## config.mk

```make
export PLATFORM = asap7
export DESIGN_NAME = axil_stream_master
export DESIGN_NICKNAME = d
export VERILOG_FILES = /design/src/rtl/axil_stream_master_pkg.sv /design/src/rtl/axil_stream_master_order_fifo.sv /design/src/rtl/axil_stream_master.sv
export SDC_FILE = /design/constraint.sdc
export NUM_CORES = 1
export LEC_CHECK = 0
export ABC_AREA = 0
export BUFFER_PORTS_ARGS = -buffer_cell BUFx2_ASAP7_75t_R
export CORE_MARGIN = 2.5
export CORE_UTILIZATION = 45
export CORNER = BC
export DETAILED_ROUTE_END_ITERATION = 12
export PLACE_DENSITY = 0.78
export SETUP_SLACK_MARGIN = 50.0
export SYNTH_ARGS = -nofsm -noshare
export SYNTH_HDL_FRONTEND = slang
export SYNTH_HIERARCHICAL = 1
export SYNTH_MINIMUM_KEEP_SIZE = 0
export SYNTH_SLANG_ARGS = --single-unit
export TNS_END_PERCENT = 5
```

## constraint.sdc

```tcl
# times in ps, capacitances in fF
create_clock -name clk -period 430 [get_ports clk]
set_clock_uncertainty 15 [all_clocks]
set_input_delay 64.5 -clock clk [delete_from_list [all_inputs] [get_ports clk]]
set_output_delay 64.5 -clock clk [all_outputs]
set_load 0.5 [all_outputs]
```

## src/rtl/axil_stream_master_pkg.sv

```systemverilog
// rtl/axil_stream_master_pkg.sv - shared constants and helpers for the AXI-Lite-style stream initiator
// Purpose: default bus widths, command op encoding and the stream slot-free helper.
// Ports: none (package).
package axil_stream_master_pkg;

  // Default widths used by the generated *_axil_* blocks.
  localparam int ADDR_N_DEF = 32;
  localparam int DATA_N_DEF = 32;

  // Command / order-FIFO op encoding.
  localparam logic OP_READ  = 1'b0;
  localparam logic OP_WRITE = 1'b1;

  // A registered stream slot can take a new beat when it is empty or draining this cycle.
  function automatic logic slot_free(input logic valid, input logic ready);
    return !valid || ready;
  endfunction

endpackage

```

## src/rtl/axil_stream_master_order_fifo.sv

```systemverilog
// rtl/axil_stream_master_order_fifo.sv - DEPTH x 1-bit op-order FIFO
// Purpose: remembers the op (read/write) of every accepted command so responses
//          can be steered back in command order.
// Ports:
//   clk, nrst   clock, asynchronous active-low reset
//   push, din   write one op bit
//   pop         drop the head entry
//   head        op bit at the head (valid when count != 0)
//   count       number of entries held, 0..DEPTH
module axil_stream_master_order_fifo #(
  parameter int DEPTH = 4
) (
  input  logic                   clk,
  input  logic                   nrst,
  input  logic                   push,
  input  logic                   din,
  input  logic                   pop,
  output logic                   head,
  output logic [$clog2(DEPTH):0] count
);

  localparam int PTR_W = $clog2(DEPTH);
  localparam int CNT_W = PTR_W + 1;

  logic [DEPTH-1:0] mem;
  logic [PTR_W-1:0] wr_ptr;
  logic [PTR_W-1:0] rd_ptr;

  assign head = mem[rd_ptr];

  // Pointers wrap modulo DEPTH for free because DEPTH is a power of two;
  // full/empty come from count, so the pointers never need an extra bit.
  always_ff @(posedge clk or negedge nrst) begin
    if (!nrst) begin
      mem    <= '0;
      wr_ptr <= '0;
      rd_ptr <= '0;
      count  <= '0;
    end else begin
      if (push) begin
        mem[wr_ptr] <= din;
        wr_ptr      <= wr_ptr + PTR_W'(1);
      end
      if (pop) begin
        rd_ptr <= rd_ptr + PTR_W'(1);
      end
      case ({push, pop})
        2'b10:   count <= count + CNT_W'(1);
        2'b01:   count <= count - CNT_W'(1);
        default: count <= count;
      endcase
    end
  end

endmodule

```

## src/rtl/axil_stream_master.sv

```systemverilog
// rtl/axil_stream_master.sv - single-stream command initiator for split-channel AXI-Lite-style slaves
// Purpose: turns one in-order read/write command stream into RA/WA/W channel beats and
//          merges R/B responses back into one response stream in command order.
// Ports:
//   clk, nrst                        clock, asynchronous active-low reset
//   cmd_valid/cmd_ready              command handshake; cmd_write, cmd_addr, cmd_data payload
//   sRA, sRA_valid/sRA_ready         read address channel (out)
//   sWA, sWA_valid/sWA_ready         write address channel (out)
//   sW,  sW_valid/sW_ready           write data channel (out)
//   sR,  sR_valid/sR_ready           read data channel (in)
//   sB_valid/sB_ready                write ack, null payload (in)
//   rsp_valid/rsp_ready              response handshake; rsp_data, rsp_write payload
//   outstanding                      accepted commands whose response is not yet delivered
module axil_stream_master
  import axil_stream_master_pkg::*;
#(
  parameter int ADDR_N = ADDR_N_DEF,
  parameter int DATA_N = DATA_N_DEF,
  parameter int DEPTH  = 4
) (
  input  logic                   clk,
  input  logic                   nrst,
  input  logic                   cmd_valid,
  output logic                   cmd_ready,
  input  logic                   cmd_write,
  input  logic [ADDR_N-1:0]      cmd_addr,
  input  logic [DATA_N-1:0]      cmd_data,
  output logic [ADDR_N-1:0]      sRA,
  output logic                   sRA_valid,
  input  logic                   sRA_ready,
  output logic [ADDR_N-1:0]      sWA,
  output logic                   sWA_valid,
  input  logic                   sWA_ready,
  output logic [DATA_N-1:0]      sW,
  output logic                   sW_valid,
  input  logic                   sW_ready,
  input  logic [DATA_N-1:0]      sR,
  input  logic                   sR_valid,
  output logic                   sR_ready,
  input  logic                   sB_valid,
  output logic                   sB_ready,
  output logic                   rsp_valid,
  input  logic                   rsp_ready,
  output logic [DATA_N-1:0]      rsp_data,
  output logic                   rsp_write,
  output logic [$clog2(DEPTH):0] outstanding
);

  localparam int                 CNT_W     = $clog2(DEPTH) + 1;
  localparam logic [CNT_W-1:0]   DEPTH_CNT = CNT_W'(DEPTH);

  logic ra_free;
  logic wa_free;
  logic w_free;
  logic rsp_free;
  logic cmd_fire;
  logic rd_fire;
  logic wr_fire;
  logic r_fire;
  logic b_fire;
  logic fifo_head;
  logic fifo_nonempty;

  assign ra_free  = slot_free(sRA_valid, sRA_ready);
  assign wa_free  = slot_free(sWA_valid, sWA_ready);
  assign w_free   = slot_free(sW_valid, sW_ready);
  assign rsp_free = slot_free(rsp_valid, rsp_ready);

  // Ready is offered speculatively on cmd_write alone; a write needs both its
  // address and data slots so the two channels are always loaded together.
  // A response popping in the same cycle does not free a credit when full.
  assign cmd_ready = nrst && (outstanding < DEPTH_CNT) &&
                     ((cmd_write == OP_WRITE) ? (wa_free && w_free) : ra_free);

  assign cmd_fire = cmd_valid && cmd_ready;
  assign rd_fire  = cmd_fire && (cmd_write == OP_READ);
  assign wr_fire  = cmd_fire && (cmd_write == OP_WRITE);

  // Only the response type matching the oldest command is accepted; the other
  // kind waits on the slave side rather than being dropped.
  assign fifo_nonempty = (outstanding != '0);
  assign sR_ready      = fifo_nonempty && (fifo_head == OP_READ)  && rsp_free;
  assign sB_ready      = fifo_nonempty && (fifo_head == OP_WRITE) && rsp_free;
  assign r_fire        = sR_valid && sR_ready;
  assign b_fire        = sB_valid && sB_ready;

  axil_stream_master_order_fifo #(
    .DEPTH (DEPTH)
  ) u_order_fifo (
    .clk   (clk),
    .nrst  (nrst),
    .push  (cmd_fire),
    .din   (cmd_write),
    .pop   (r_fire || b_fire),
    .head  (fifo_head),
    .count (outstanding)
  );

  // Read address channel.
  always_ff @(posedge clk or negedge nrst) begin
    if (!nrst) begin
      sRA       <= '0;
      sRA_valid <= 1'b0;
    end else if (rd_fire) begin
      sRA       <= cmd_addr;
      sRA_valid <= 1'b1;
    end else if (sRA_ready) begin
      sRA_valid <= 1'b0;
    end
  end

  // Write address and write data load together but drain independently.
  always_ff @(posedge clk or negedge nrst) begin
    if (!nrst) begin
      sWA       <= '0;
      sWA_valid <= 1'b0;
    end else if (wr_fire) begin
      sWA       <= cmd_addr;
      sWA_valid <= 1'b1;
    end else if (sWA_ready) begin
      sWA_valid <= 1'b0;
    end
  end

  always_ff @(posedge clk or negedge nrst) begin
    if (!nrst) begin
      sW       <= '0;
      sW_valid <= 1'b0;
    end else if (wr_fire) begin
      sW       <= cmd_data;
      sW_valid <= 1'b1;
    end else if (sW_ready) begin
      sW_valid <= 1'b0;
    end
  end

  // Response register; refilling while the current beat drains keeps one response per cycle.
  always_ff @(posedge clk or negedge nrst) begin
    if (!nrst) begin
      rsp_valid <= 1'b0;
      rsp_data  <= '0;
      rsp_write <= 1'b0;
    end else if (r_fire) begin
      rsp_valid <= 1'b1;
      rsp_data  <= sR;
      rsp_write <= OP_READ;
    end else if (b_fire) begin
      rsp_valid <= 1'b1;
      rsp_data  <= '0;
      rsp_write <= OP_WRITE;
    end else if (rsp_ready) begin
      rsp_valid <= 1'b0;
    end
  end

endmodule

```

==> results of run 1 <==
[final cells by class]
cell class | count | area, sq um
tap | 110 | 3.208
inverter | 180 | 7.975
fill | 1221 | 90.03
multi-input combinational | 376 | 35.59
clock buffer | 18 | 3.543
clock inverter | 14 | 3.281
sequential | 144 | 54.59
tie | 144 | 6.299
timing repair buffer | 251 | 18.41
[power by group through the flow]
stage	clock (mW)	combinational [mW]	sequential, mW
3_5_place_dp	0	1.17	0.973
3_3_place_gp	0	1.16	0.968
4_1_cts	0.515	1.17	0.962
2_1_floorplan	0	0.817	0.956
6_report	0.511	1.16	0.961
5_1_grt	0.531	1.23	0.973
[cells by family (layout without fill, tap and decap cells)]
family | after synthesis | after routing | synth area share [%]
AOI/OAI and AO/OA | 117 | 117 | 11.18
xor gates and xnor gates | 7 | 7 | 1.125
buffers and inverters | 219 | 463 | 11.82
DFF | 144 | 144 | 53.33
other | 2 | 144 | 0.08546
and+or+nand+nor | 252 | 252 | 22.46
[cell usage in the layout, fill, tap and decap left out, drive strengths merged]
cell | Yosys | layout
XNOR2 | 7 | 7
AO22 | 1 | 1
OR2 | 3 | 3
NAND2 | 2 | 2
AND4 | 2 | 2
CKINVDC | 0 | 8
INV | 180 | 186
OA22 | 1 | 1
AO21 | 107 | 107
OA211 | 3 | 3
AOI21 | 1 | 1
BUF | 39 | 269
OAI21 | 3 | 3
AND3 | 38 | 38
OA21 | 1 | 1
NOR2 | 37 | 37
AND5 | 2 | 2
OR3 | 66 | 66
DFFASRHQN | 144 | 144
AND2 | 102 | 102
TIEHI | 2 | 144
[worst max-delay path by stage]
| stage | endpoint | slack (ps) |
|---|---|---|
| finish | sB_ready | 109 |
| global route | sB_ready | 98 |
| CTS | sB_ready | 105 |
| detailed placement | u_order_fifo/count[2]$_DFFE_PN0P_ | 125 |
| global placement | u_order_fifo/count[2]$_DFFE_PN0P_ | 127 |
| floorplan | u_order_fifo/count[2]$_DFFE_PN0P_ | 147 |
[synth_stat cells]
cell type / instances
INVx5: 1
OA22x2: 1
BUFx3: 5
INVx1: 176
XNOR2x1: 2
BUFx4f: 1
DFFASRHQNx1: 144
OR3x2: 30
OR2x2: 3
AND2x2: 101
BUFx2: 17
AND2x4: 1
OAI21x1: 3
AND4x1: 1
AND3x1: 38
BUFx6f: 16
TIEHIx1: 2
INVx2: 3
AND5x2: 2
AO21x1: 46
NAND2x1: 2
AO21x2: 61
AND4x2: 1
NOR2x1: 37
XNOR2x2: 5
OR3x1: 36
AO22x1: 1
AOI21x1: 1
OA21x2: 1
OA211x2: 3
[layer usage]
layer	vias up	wire length (um)	track usage (%)
M5	0	274	4.830
M3	509	1224	14.94
M2	4006	856	14.78
M7	-	0	0
M4	184	318	4.318
M6	0	0	0
M1	2847	-	-
[stage by stage]
step	instances	cell area, sq um	total power [mW]
2_1_floorplan	883	108.6	1.773
3_3_place_gp	1201	125.8	2.126
3_5_place_dp	1201	125.8	2.141
4_1_cts	1237	132.9	2.650
5_1_grt	1237	132.9	2.730
6_report	1237	132.9	2.628
[timing repair]
item / CTS / global route
setup buffers: 0 / 0
hold buffers: 4 / 0
endpoints found under the hold margin: 5 / 0
gates resized for setup: 0 / 0
[flip-flops by register name, indices dropped and copies added (netlist names)]
register	count
rsp_data	32
sRA	32
sWA	32
sW	32
u_order_fifo/mem	4
u_order_fifo/count	3
u_order_fifo/rd_ptr	2
u_order_fifo/wr_ptr	2
rsp_valid	1
rsp_write	1
sRA_valid	1
sWA_valid	1
sW_valid	1
[tightest hold or removal path, cell delays in order]
cell,delay (ps)
BUFx2,10
OR2x2,15
NAND2x1,6
==> results by group, run 1 <==
Outcome
  • Status: finished, violations left
  • Failing checks: max-slew violations

Timing
  • Final setup vio count: 0
  • Period utilization: 74.69%
  • Final Hold Vio Count: 0
  • RSZ-0062 raised after global routing: false
  • Sum Neg Setup Slack: 0 ps
  • Worst hold margin: 4.055 ps
  • Post-route setup slack: 108.8 ps
  • Worst slew margin: -2.948%
  • Worst Tran Pin Value: 329.4 ps
  • Final min period: 321.2 ps
  • Highest clock rate: 3.113 GHz
  • Final-report max-slew violation count: 20

Min path
  • Hold Crit Depth: 3
  • Hold Crit Class: in2reg
  • Min-Delay Endpoint: sRA_valid$_DFFE_PN0P_
  • Hold path startpoint: sRA_ready

Worst setup path
  • RR Endpoint: u_order_fifo/count[2]$_DFFE_PN0P_
  • Setup slack, reg-to-reg: 141 ps
  • Critical path arrival: 242 ps
  • Largest stage delay, worst path: 54 ps
  • Crit path from: u_order_fifo/rd_ptr[0]$_DFFE_PN0P_
  • Setup crit start kind: flop
  • Type of the worst setup path: reg2out
  • Largest delay contributor family on the critical path: flip-flops
  • Max stage delay cell, worst path: DFFASRHQNx1
  • Worst EP required: 351 ps
  • Crit path depth: 6
  • Buf/Inv on CP: 2
  • R2r worst-path depth: 10
  • Critical path fanouts, max: 35
  • Reg2reg start: u_order_fifo/rd_ptr[0]$_DFFE_PN0P_
  • Cell Chain, Critical Path: OR2x2 > OAI21x1 > AO21x1 > BUFx3 > AND3x1 > BUFx2
  • Critical Path End Type: primary output

Floorplan
  • Die Ht: 20.08 um
  • Ports: 245
  • Die area: 403.3 sq um
  • Die width: 20.08 um
  • Row cnt: 55
  • Initial core utilization: 45.92%
  • Core area: 222.9 sq um

Clock tree
  • Clock slew at reported path FFs: 15 ps
  • Clock tree buffer depth: 2
  • Clk Latency, worst-skew pair: 64 ps
  • H-tree Lvls: 4
  • CTS tree: built
  • Root Buffer: BUFx4
  • Num CTS Buffers: 17
  • Clock sink total: 144

Logic synthesis
  • Synth top area cells: DFFASRHQNx1 53%, AND2x2 8.6%, INVx1 7.5%
  • Netlist cell types: 30
  • Synth warn: 33
  • Synthesized area: 102.4 sq um
  • Post-synth top area share: 53.33%
  • Cells after Synth: 741
  • Syn Area/Cell: 0.1381 sq um
  • Flops & latches, synth: 144
  • Register area share after synthesis: 53.33%
  • Yosys top cell by area: DFFASRHQNx1

Finish
  • Final net count: 1220
  • Area grow syn2layout: 29.83%
  • Diode count: 0
  • Share of cells above drive strength 1: 44.01%
  • Final core occ: 59.61%

Route
  • Wirelength per Cell: 2.161 um
  • Vias per inst: 6.100
  • DR vias: 7546
  • Post-Route WL: 2673 um
  • 1st-pass router iterations: 4
  • Residual DRC: 0
  • Initial DRC Count: 228
  • Post-route ant nets: 0

Power
  • Pwr per Cell Area: 19780 nW/um^2
  • Peak supply drop: 5.165 mV
  • Clock power share: 19.4%
  • Pint: 1.723 mW
  • Comb pwr share: 44.0%
  • Pleak: 64.24 nW
  • P_sw: 0.9049 mW
  • Flop pwr share: 36.6%
  • Sw Ratio: 34.43%

GRT
  • Vias in the first global route: 7046
  • Global-route wire length before repair: 4021 um
  • Largest net degree at the start of global routing: 142
  • Total track usage: 7.849%
  • Overflow after GRT: 0

Placement
  • Worst slack, placed: 125.5 ps
  • GP Congestion: 0.5542
  • Hpwl dp: 2000 um
  • PortBufs: 244

Job
  • Total of max-cap violations: 0
No activity file was read; power rests on OpenSTA's default activity.
==> run 2: changes to the inputs <==
--- a/config.mk
+++ b/config.mk
@@ -5,13 +5,13 @@
 export SDC_FILE = /design/constraint.sdc
 export NUM_CORES = 1
 export LEC_CHECK = 0
-export ABC_AREA = 0
+export ABC_AREA = 1
 export BUFFER_PORTS_ARGS = -buffer_cell BUFx2_ASAP7_75t_R
 export CORE_MARGIN = 2.5
 export CORE_UTILIZATION = 45
 export CORNER = BC
 export DETAILED_ROUTE_END_ITERATION = 12
-export PLACE_DENSITY = 0.78
+export PLACE_DENSITY = 0.81
 export SETUP_SLACK_MARGIN = 50.0
 export SYNTH_ARGS = -nofsm -noshare
 export SYNTH_HDL_FRONTEND = slang
==> constraint.sdc (replaced) <==
# times in ps, capacitances in fF
create_clock -name clk -period 290 [get_ports clk]
set_clock_uncertainty 15 [all_clocks]
set_input_delay 43.5 -clock clk [delete_from_list [all_inputs] [get_ports clk]]
set_output_delay 43.5 -clock clk [all_outputs]
set_load 0.5 [all_outputs]
==> run 2 against run 1 <==
  * The run now ends clean
  * Cell area up 14%
  * Final cell count up 14%
  * Core utilization up 8.0 points
  * Register-to-register slack worse by 100 ps
  * Clock power up 45%
  * Sequential share of layout area down 5.0 points
  * Critical path type is now reg2reg
  * Critical endpoint is now rsp_data[31]$_DFFE_PN0P_
==> results by group, run 2 <==
Logic synthesis
  • Synth cell count leaders: 147 x INVx1, 144 x DFFASRHQNx1, 108 x NAND2x1, 101 x OAI21x1, 45 x NOR2x1
  • Syn Area/Cell: 0.1502 sq um
  • FFs w/ async S/R, synth: 100.0%
  • Synth top area cells: DFFASRHQNx1 53%, OAI21x1 11%, NAND2x1 9.1%
  • Cells after Synth: 688
  • Synth warn: 33
  • Most numerous cell in the Yosys netlist: INVx1
  • Post-synth top flop: DFFASRHQNx1
  • Synthesized area: 103.3 sq um
  • Post-synth top area share: 52.82%
  • Netlist cell types: 28
  • Register area share after synthesis: 52.82%
  • Yosys top cell by area: DFFASRHQNx1
  • Flops & latches, synth: 144

Route
  • Post-Route WL: 2885 um
  • Initial DRC Count: 167
  • Wirelength per Cell: 2.037 um
  • 1st-pass router iterations: 4
  • Vias per inst: 5.882
  • WL M2: 890 um
  • WL M4: 560 um
  • DR vias: 8329
  • Residual DRC: 0
  • Post-route ant nets: 0
  • WL M3: 1308 um

Power
  • Pwr Total: 3.860 mW
  • Peak supply drop: 10.23 mV
  • Pleak: 69.69 nW
  • Pwr per Cell Area: 25530 nW/um^2

GRT
  • Total track usage: 8.489%
  • Vias in the first global route: 8124
  • Overflow after GRT: 0
  • Global-route wire length before repair: 4442 um
  • Largest net degree at the start of global routing: 89

Placement
  • Placed insts: 1164
  • Hpwl dp: 2032 um
  • PortBufs: 244
  • GP Congestion: 0.5345

Floorplan
  • Die width: 20.15 um
  • Row cnt: 55
  • Die area: 406.2 sq um
  • Ports: 245
  • Die Ht: 20.15 um
  • Core area: 223.7 sq um
  • Initial core utilization: 46.19%

Clock tree
  • Clk Latency, worst-skew pair: 62 ps
  • Clock tree buffer depth: 2
  • CTS tree: built
  • Clock slew at reported path FFs: 13 ps
  • Num CTS Buffers: 17
  • Clock sink total: 144
  • Root Buffer: BUFx4
  • H-tree Lvls: 4

Finish
  • Area grow syn2layout: 46.30%
  • Leading cell types in the layout, fill and taps excluded: 445 x BUFx2, 144 x DFFASRHQNx1, 144 x TIEHIx1
  • Commonest non-fill, non-tap cell in the layout: BUFx2
  • Share of cells above drive strength 1: 41.35%
  • Final net count: 1399
  • Post-Layout Cell Count: 1416
  • Diode count: 0
  • Filler instances: 1020

Timing
  • Worst slew margin: 27.69%
  • Period utilization: 87.49%
  • Final-report max-slew violation count: 0
  • Highest clock rate: 3.941 GHz
  • Final setup vio count: 0
  • Worst Tran Pin Value: 231.4 ps
  • Final Hold Vio Count: 0
  • Final min period: 253.7 ps
  • Sum Neg Setup Slack: 0 ps
  • RSZ-0062 raised after global routing: true

Job
  • Total of max-cap violations: 0

Min path
  • Hold Crit Class: in2async

Worst setup path
  • Critical path arrival: 283 ps
  • Setup crit start kind: flop
  • Crit path from: u_order_fifo/rd_ptr[1]$_DFFE_PN0P_
  • Critical path fanouts, max: 32
  • Reg2reg start: u_order_fifo/rd_ptr[1]$_DFFE_PN0P_
  • Worst EP required: 320 ps
  • Type of the worst setup path: reg2reg
  • Critical Path End Type: flop

Outcome
  • Status: completed
## run 2: logic make-up after synthesis
| kind of cell | after synthesis | share of synthesized area [%] |
|---|---|---|
| AO/OA/AOI/OAI | 144 | 16.08 |
| XOR/XNOR | 6 | 0.9453 |
| buffers and inverters | 186 | 9.551 |
| flip-flops | 144 | 52.82 |
| other | 2 | 0.08465 |
| AND/OR/NAND/NOR | 206 | 20.51 |
## run 2: through the flow
step                      setup WS, ps  area, sq um  hold WS [ps]  utilization, %
after global placement           47.73        129.3         22.57           57.78
after floorplan                  44.14        109.7         11.60               -
after CTS                        34.56        150.8        0.2486           67.40
after global routing             28.73        151.2        0.1021           67.58
final                            36.28        151.2        0.4463           67.58
after detailed placement         44.19        129.3         22.84           57.78
## run 2: worst max-delay path, cell delays in order, from the launching register on
cell and delay (ps):
DFFASRHQNx1 47, BUFx3 18, AND2x2 14, OAI22x1 10, AO21x1 15, NOR2x1 9
BUFx3 16, NAND2x2 14, NAND2x2 18, BUFx6f 27, OAI21x1 16
## run 2: power by group
part           leakage [nW]  total, mW  internal, mW  switching, mW
logic                  48.5       1.64         0.790          0.853
clock network          4.65      0.743         0.408          0.336
registers              16.6       1.47          1.23          0.247
total                  69.7       3.86          2.42           1.44
## run 2: layout make-up
cell class,instances,area (sq um),area share (%)
sequential,144,54.59,36.10
multi-input combinational,356,39.00,25.80
timing repair buffer,478,35.68,23.60
inverter,152,6.896,4.561
tie,144,6.299,4.166
clock buffer,20,3.951,2.613
tap,110,3.208,2.121
clock inverter,12,1.575,1.041
## run 2: final timing paths
kind	endpoint	slack, ps	depth (start not counted)
max	rsp_data[31]$_DFFE_PN0P_	36	10
min	rsp_data[29]$_DFFE_PN0P_	0.4	3
max reg2reg	rsp_data[31]$_DFFE_PN0P_	36	10
min reg2reg	u_order_fifo/mem[1]$_DFFE_PN0P_	23	1
max in group asynchronous	sWA[3]$_DFFE_PN0P_	105	4
min in group clk	sW[8]$_DFFE_PN0P_	1	5
## run 2: timing repair
action                                  in CTS  in global routing
setup buffers                               14                  1
gates resized for setup                      5                  2
endpoints found under the setup margin      46                 41
hold buffers                               201                  4
pin swaps                                    6                  2
hold endpoints to repair                   137                  4
## run 2: metal layers
metal / track usage (%) / vias to the layer above / part of all wire, %
M1: - / 3137 / -
M2: 16.24 / 4418 / 31
M4: 7.051 / 104 / 19
M5: 2.345 / 0 / 4.4
M7: 0 / - / 0
M3: 16.29 / 670 / 45
M6: 0 / 0 / 0
==> run 3: changes to the inputs <==
--- a/config.mk
+++ b/config.mk
@@ -11,7 +11,8 @@
 export CORE_UTILIZATION = 45
 export CORNER = BC
 export DETAILED_ROUTE_END_ITERATION = 12
-export PLACE_DENSITY = 0.81
+export GPL_ROUTABILITY_DRIVEN = 0
+export PLACE_DENSITY = 0.76
 export SETUP_SLACK_MARGIN = 50.0
 export SYNTH_ARGS = -nofsm -noshare
 export SYNTH_HDL_FRONTEND = slang
==> run 3 against run 2 <==
  * Clock-buffer cell count shrank 1
  * First-iteration DRC count grew 11%
  * Sequential share of layout area grew 0.12 points
  * Wire length shrank 2.9%
  * Core utilization shrank 0.21 points
  * Cell area shrank 0.32%
  * Clock power shrank 4.3%
  * Sequential power is essentially flat
  * Fmax shrank 0.14%
  * Register-to-register slack gained 3 ps
==> results by group, run 3 (synthesized netlist as in run 2, its figures left out) <==
Floorplan
  • Die area: 406.2 sq um
  • Die width: 20.15 um
  • Core area: 223.7 sq um
  • Ports: 245
  • Die Ht: 20.15 um
  • Row cnt: 55
  • Initial core utilization: 46.19%

Finish
  • Diode count: 0
  • Multi-input gate area: 39.00 sq um
  • Filler instances: 1083
  • Area grow syn2layout: 45.84%
  • Post-Layout Cell Count: 1414
  • Leading cell types in the layout, fill and taps excluded: 450 x BUFx2, 144 x INVx1, 144 x DFFASRHQNx1, 144 x TIEHIx1, 107 x NAND2x1
  • Commonest non-fill, non-tap cell in the layout: BUFx2
  • Flip-flop and latch area: 54.59 sq um
  • Share of cells above drive strength 1: 41.18%
  • Final net count: 1397

Worst setup path
  • Critical Path End Type: primary output
  • Critical Path Most Common Cell: AO21x1
  • Max stage delay cell, worst path: DFFASRHQNx1
  • Type of the worst setup path: reg2out
  • Worst EP required: 232 ps
  • Buf/Inv on CP: 2
  • Setup crit start kind: flop
  • Largest delay contributor family on the critical path: flip-flops
  • Critical path arrival: 196 ps
  • Cell Chain, Critical Path: INVx1 > AO21x1 > OAI22x1 > AO21x1 > NOR2x1 > BUFx3
  • Largest stage delay, worst path: 48 ps
  • Critical path fanouts, max: 4

Min path
  • Hold Crit Class: in2reg

Timing
  • Final min period: 254.1 ps
  • Worst slew margin: 44.38%
  • RSZ-0062 raised after global routing: true
  • Highest clock rate: 3.936 GHz
  • Final setup vio count: 0
  • Final-report max-slew violation count: 0
  • Final Hold Vio Count: 0
  • Sum Neg Setup Slack: 0 ps
  • Worst Tran Pin Value: 178.0 ps
  • Period utilization: 87.61%

Route
  • Post-Route WL: 2801 um
  • Wirelength per Cell: 1.981 um
  • WL M4: 497 um
  • DR vias: 8252
  • 1st-pass router iterations: 3
  • Post-route ant nets: 0
  • Residual DRC: 0
  • WL M3: 1279 um
  • WL M2: 898 um
  • Vias per inst: 5.836
  • Initial DRC Count: 186

Placement
  • PortBufs: 244
  • Placed insts: 1165
  • Hpwl dp: 2017 um

GRT
  • Global-route wire length before repair: 4325 um
  • Vias in the first global route: 7905
  • Largest net degree at the start of global routing: 109
  • Total track usage: 8.250%
  • Overflow after GRT: 0

Power
  • Pwr per Cell Area: 25130 nW/um^2
  • Pwr Total: 3.787 mW
  • Pleak: 69.53 nW
  • Peak supply drop: 9.162 mV

Clock tree
  • Clk Latency, worst-skew pair: 62 ps
  • Clock sink total: 144
  • Clock slew at reported path FFs: 15 ps
  • Num CTS Buffers: 17
  • CTS tree: built
  • H-tree Lvls: 4
  • Root Buffer: BUFx4
  • Clock tree buffer depth: 2

Outcome
  • Status: completed

Job
  • Total of max-cap violations: 0
## run 3: cell type report
class                      instances  area share (%)
tap                              110           2.128
clock buffer                      19           2.399
tie                              144           4.179
timing repair buffer             476           23.67
sequential                       144           36.22
multi-input combinational        356           25.88
inverter                         152           4.566
clock inverter                    13          0.9577
## run 3: per-stage QoR
| stage | utilization, % | instance area (sq um) | setup slack, ps | hold slack (ps) |
|---|---|---|---|---|
| after detailed placement | 57.92 | 129.6 | 39.81 | 23.02 |
| after global routing | 67.36 | 150.7 | 25.99 | 0.03012 |
| after CTS | 67.23 | 150.4 | 35.30 | 0.3921 |
| after global placement | 57.92 | 129.6 | 43.42 | 22.70 |
| final | 67.36 | 150.7 | 35.92 | 2.145 |
| after floorplan | - | 109.7 | 44.14 | 11.60 |
## run 3: worst paths after layout
path,start,end,slack [ps],depth (start not counted)
min reg2reg,sW[22]$_DFFE_PN0P_,sW[22]$_DFFE_PN0P_,23,1
max reg2reg,u_order_fifo/rd_ptr[0]$_DFFE_PN0P_,u_order_fifo/count[1]$_DFFE_PN0P_,40,12
max in group asynchronous,nrst,sRA[6]$_DFFE_PN0P_,139,5
max,u_order_fifo/rd_ptr[1]$_DFFE_PN0P_,sR_ready,36,6
min,cmd_data[25],sW[25]$_DFFE_PN0P_,2,5
min in group asynchronous,nrst,rsp_data[23]$_DFFE_PN0P_,6,4
## run 3: report_power, final
| part | internal, mW | switching [mW] | leakage, nW | total, mW |
|---|---|---|---|---|
| clock | 0.375 | 0.335 | 4.36 | 0.711 |
| combinational | 0.769 | 0.835 | 48.6 | 1.60 |
| sequential | 1.23 | 0.245 | 16.6 | 1.47 |
## run 3: per-layer routing
| layer | share of wire [%] | track usage (%) | vias up |
|---|---|---|---|
| M6 | 0 | 0 | 0 |
| M7 | 0 | 0 | - |
| M5 | 4.5 | 2.433 | 0 |
| M1 | - | - | 3133 |
| M4 | 18 | 6.387 | 113 |
| M2 | 32 | 15.98 | 4398 |
| M3 | 46 | 15.90 | 608 |
## run 3: repair_timing
item                                    CTS  global route
pin swaps                                 3             0
cloned                                    0             0
hold buffers                            204             4
endpoints found under the setup margin   50            35
setup buffers                             9             0
hold endpoints to repair                169             4
resized for setup                         5             0
## run 3: tightest hold or removal path, cell delays in order
cell and delay (ps):
BUFx2 11, BUFx2 12, BUFx2 12, NAND2x1 8, OAI21x1 6
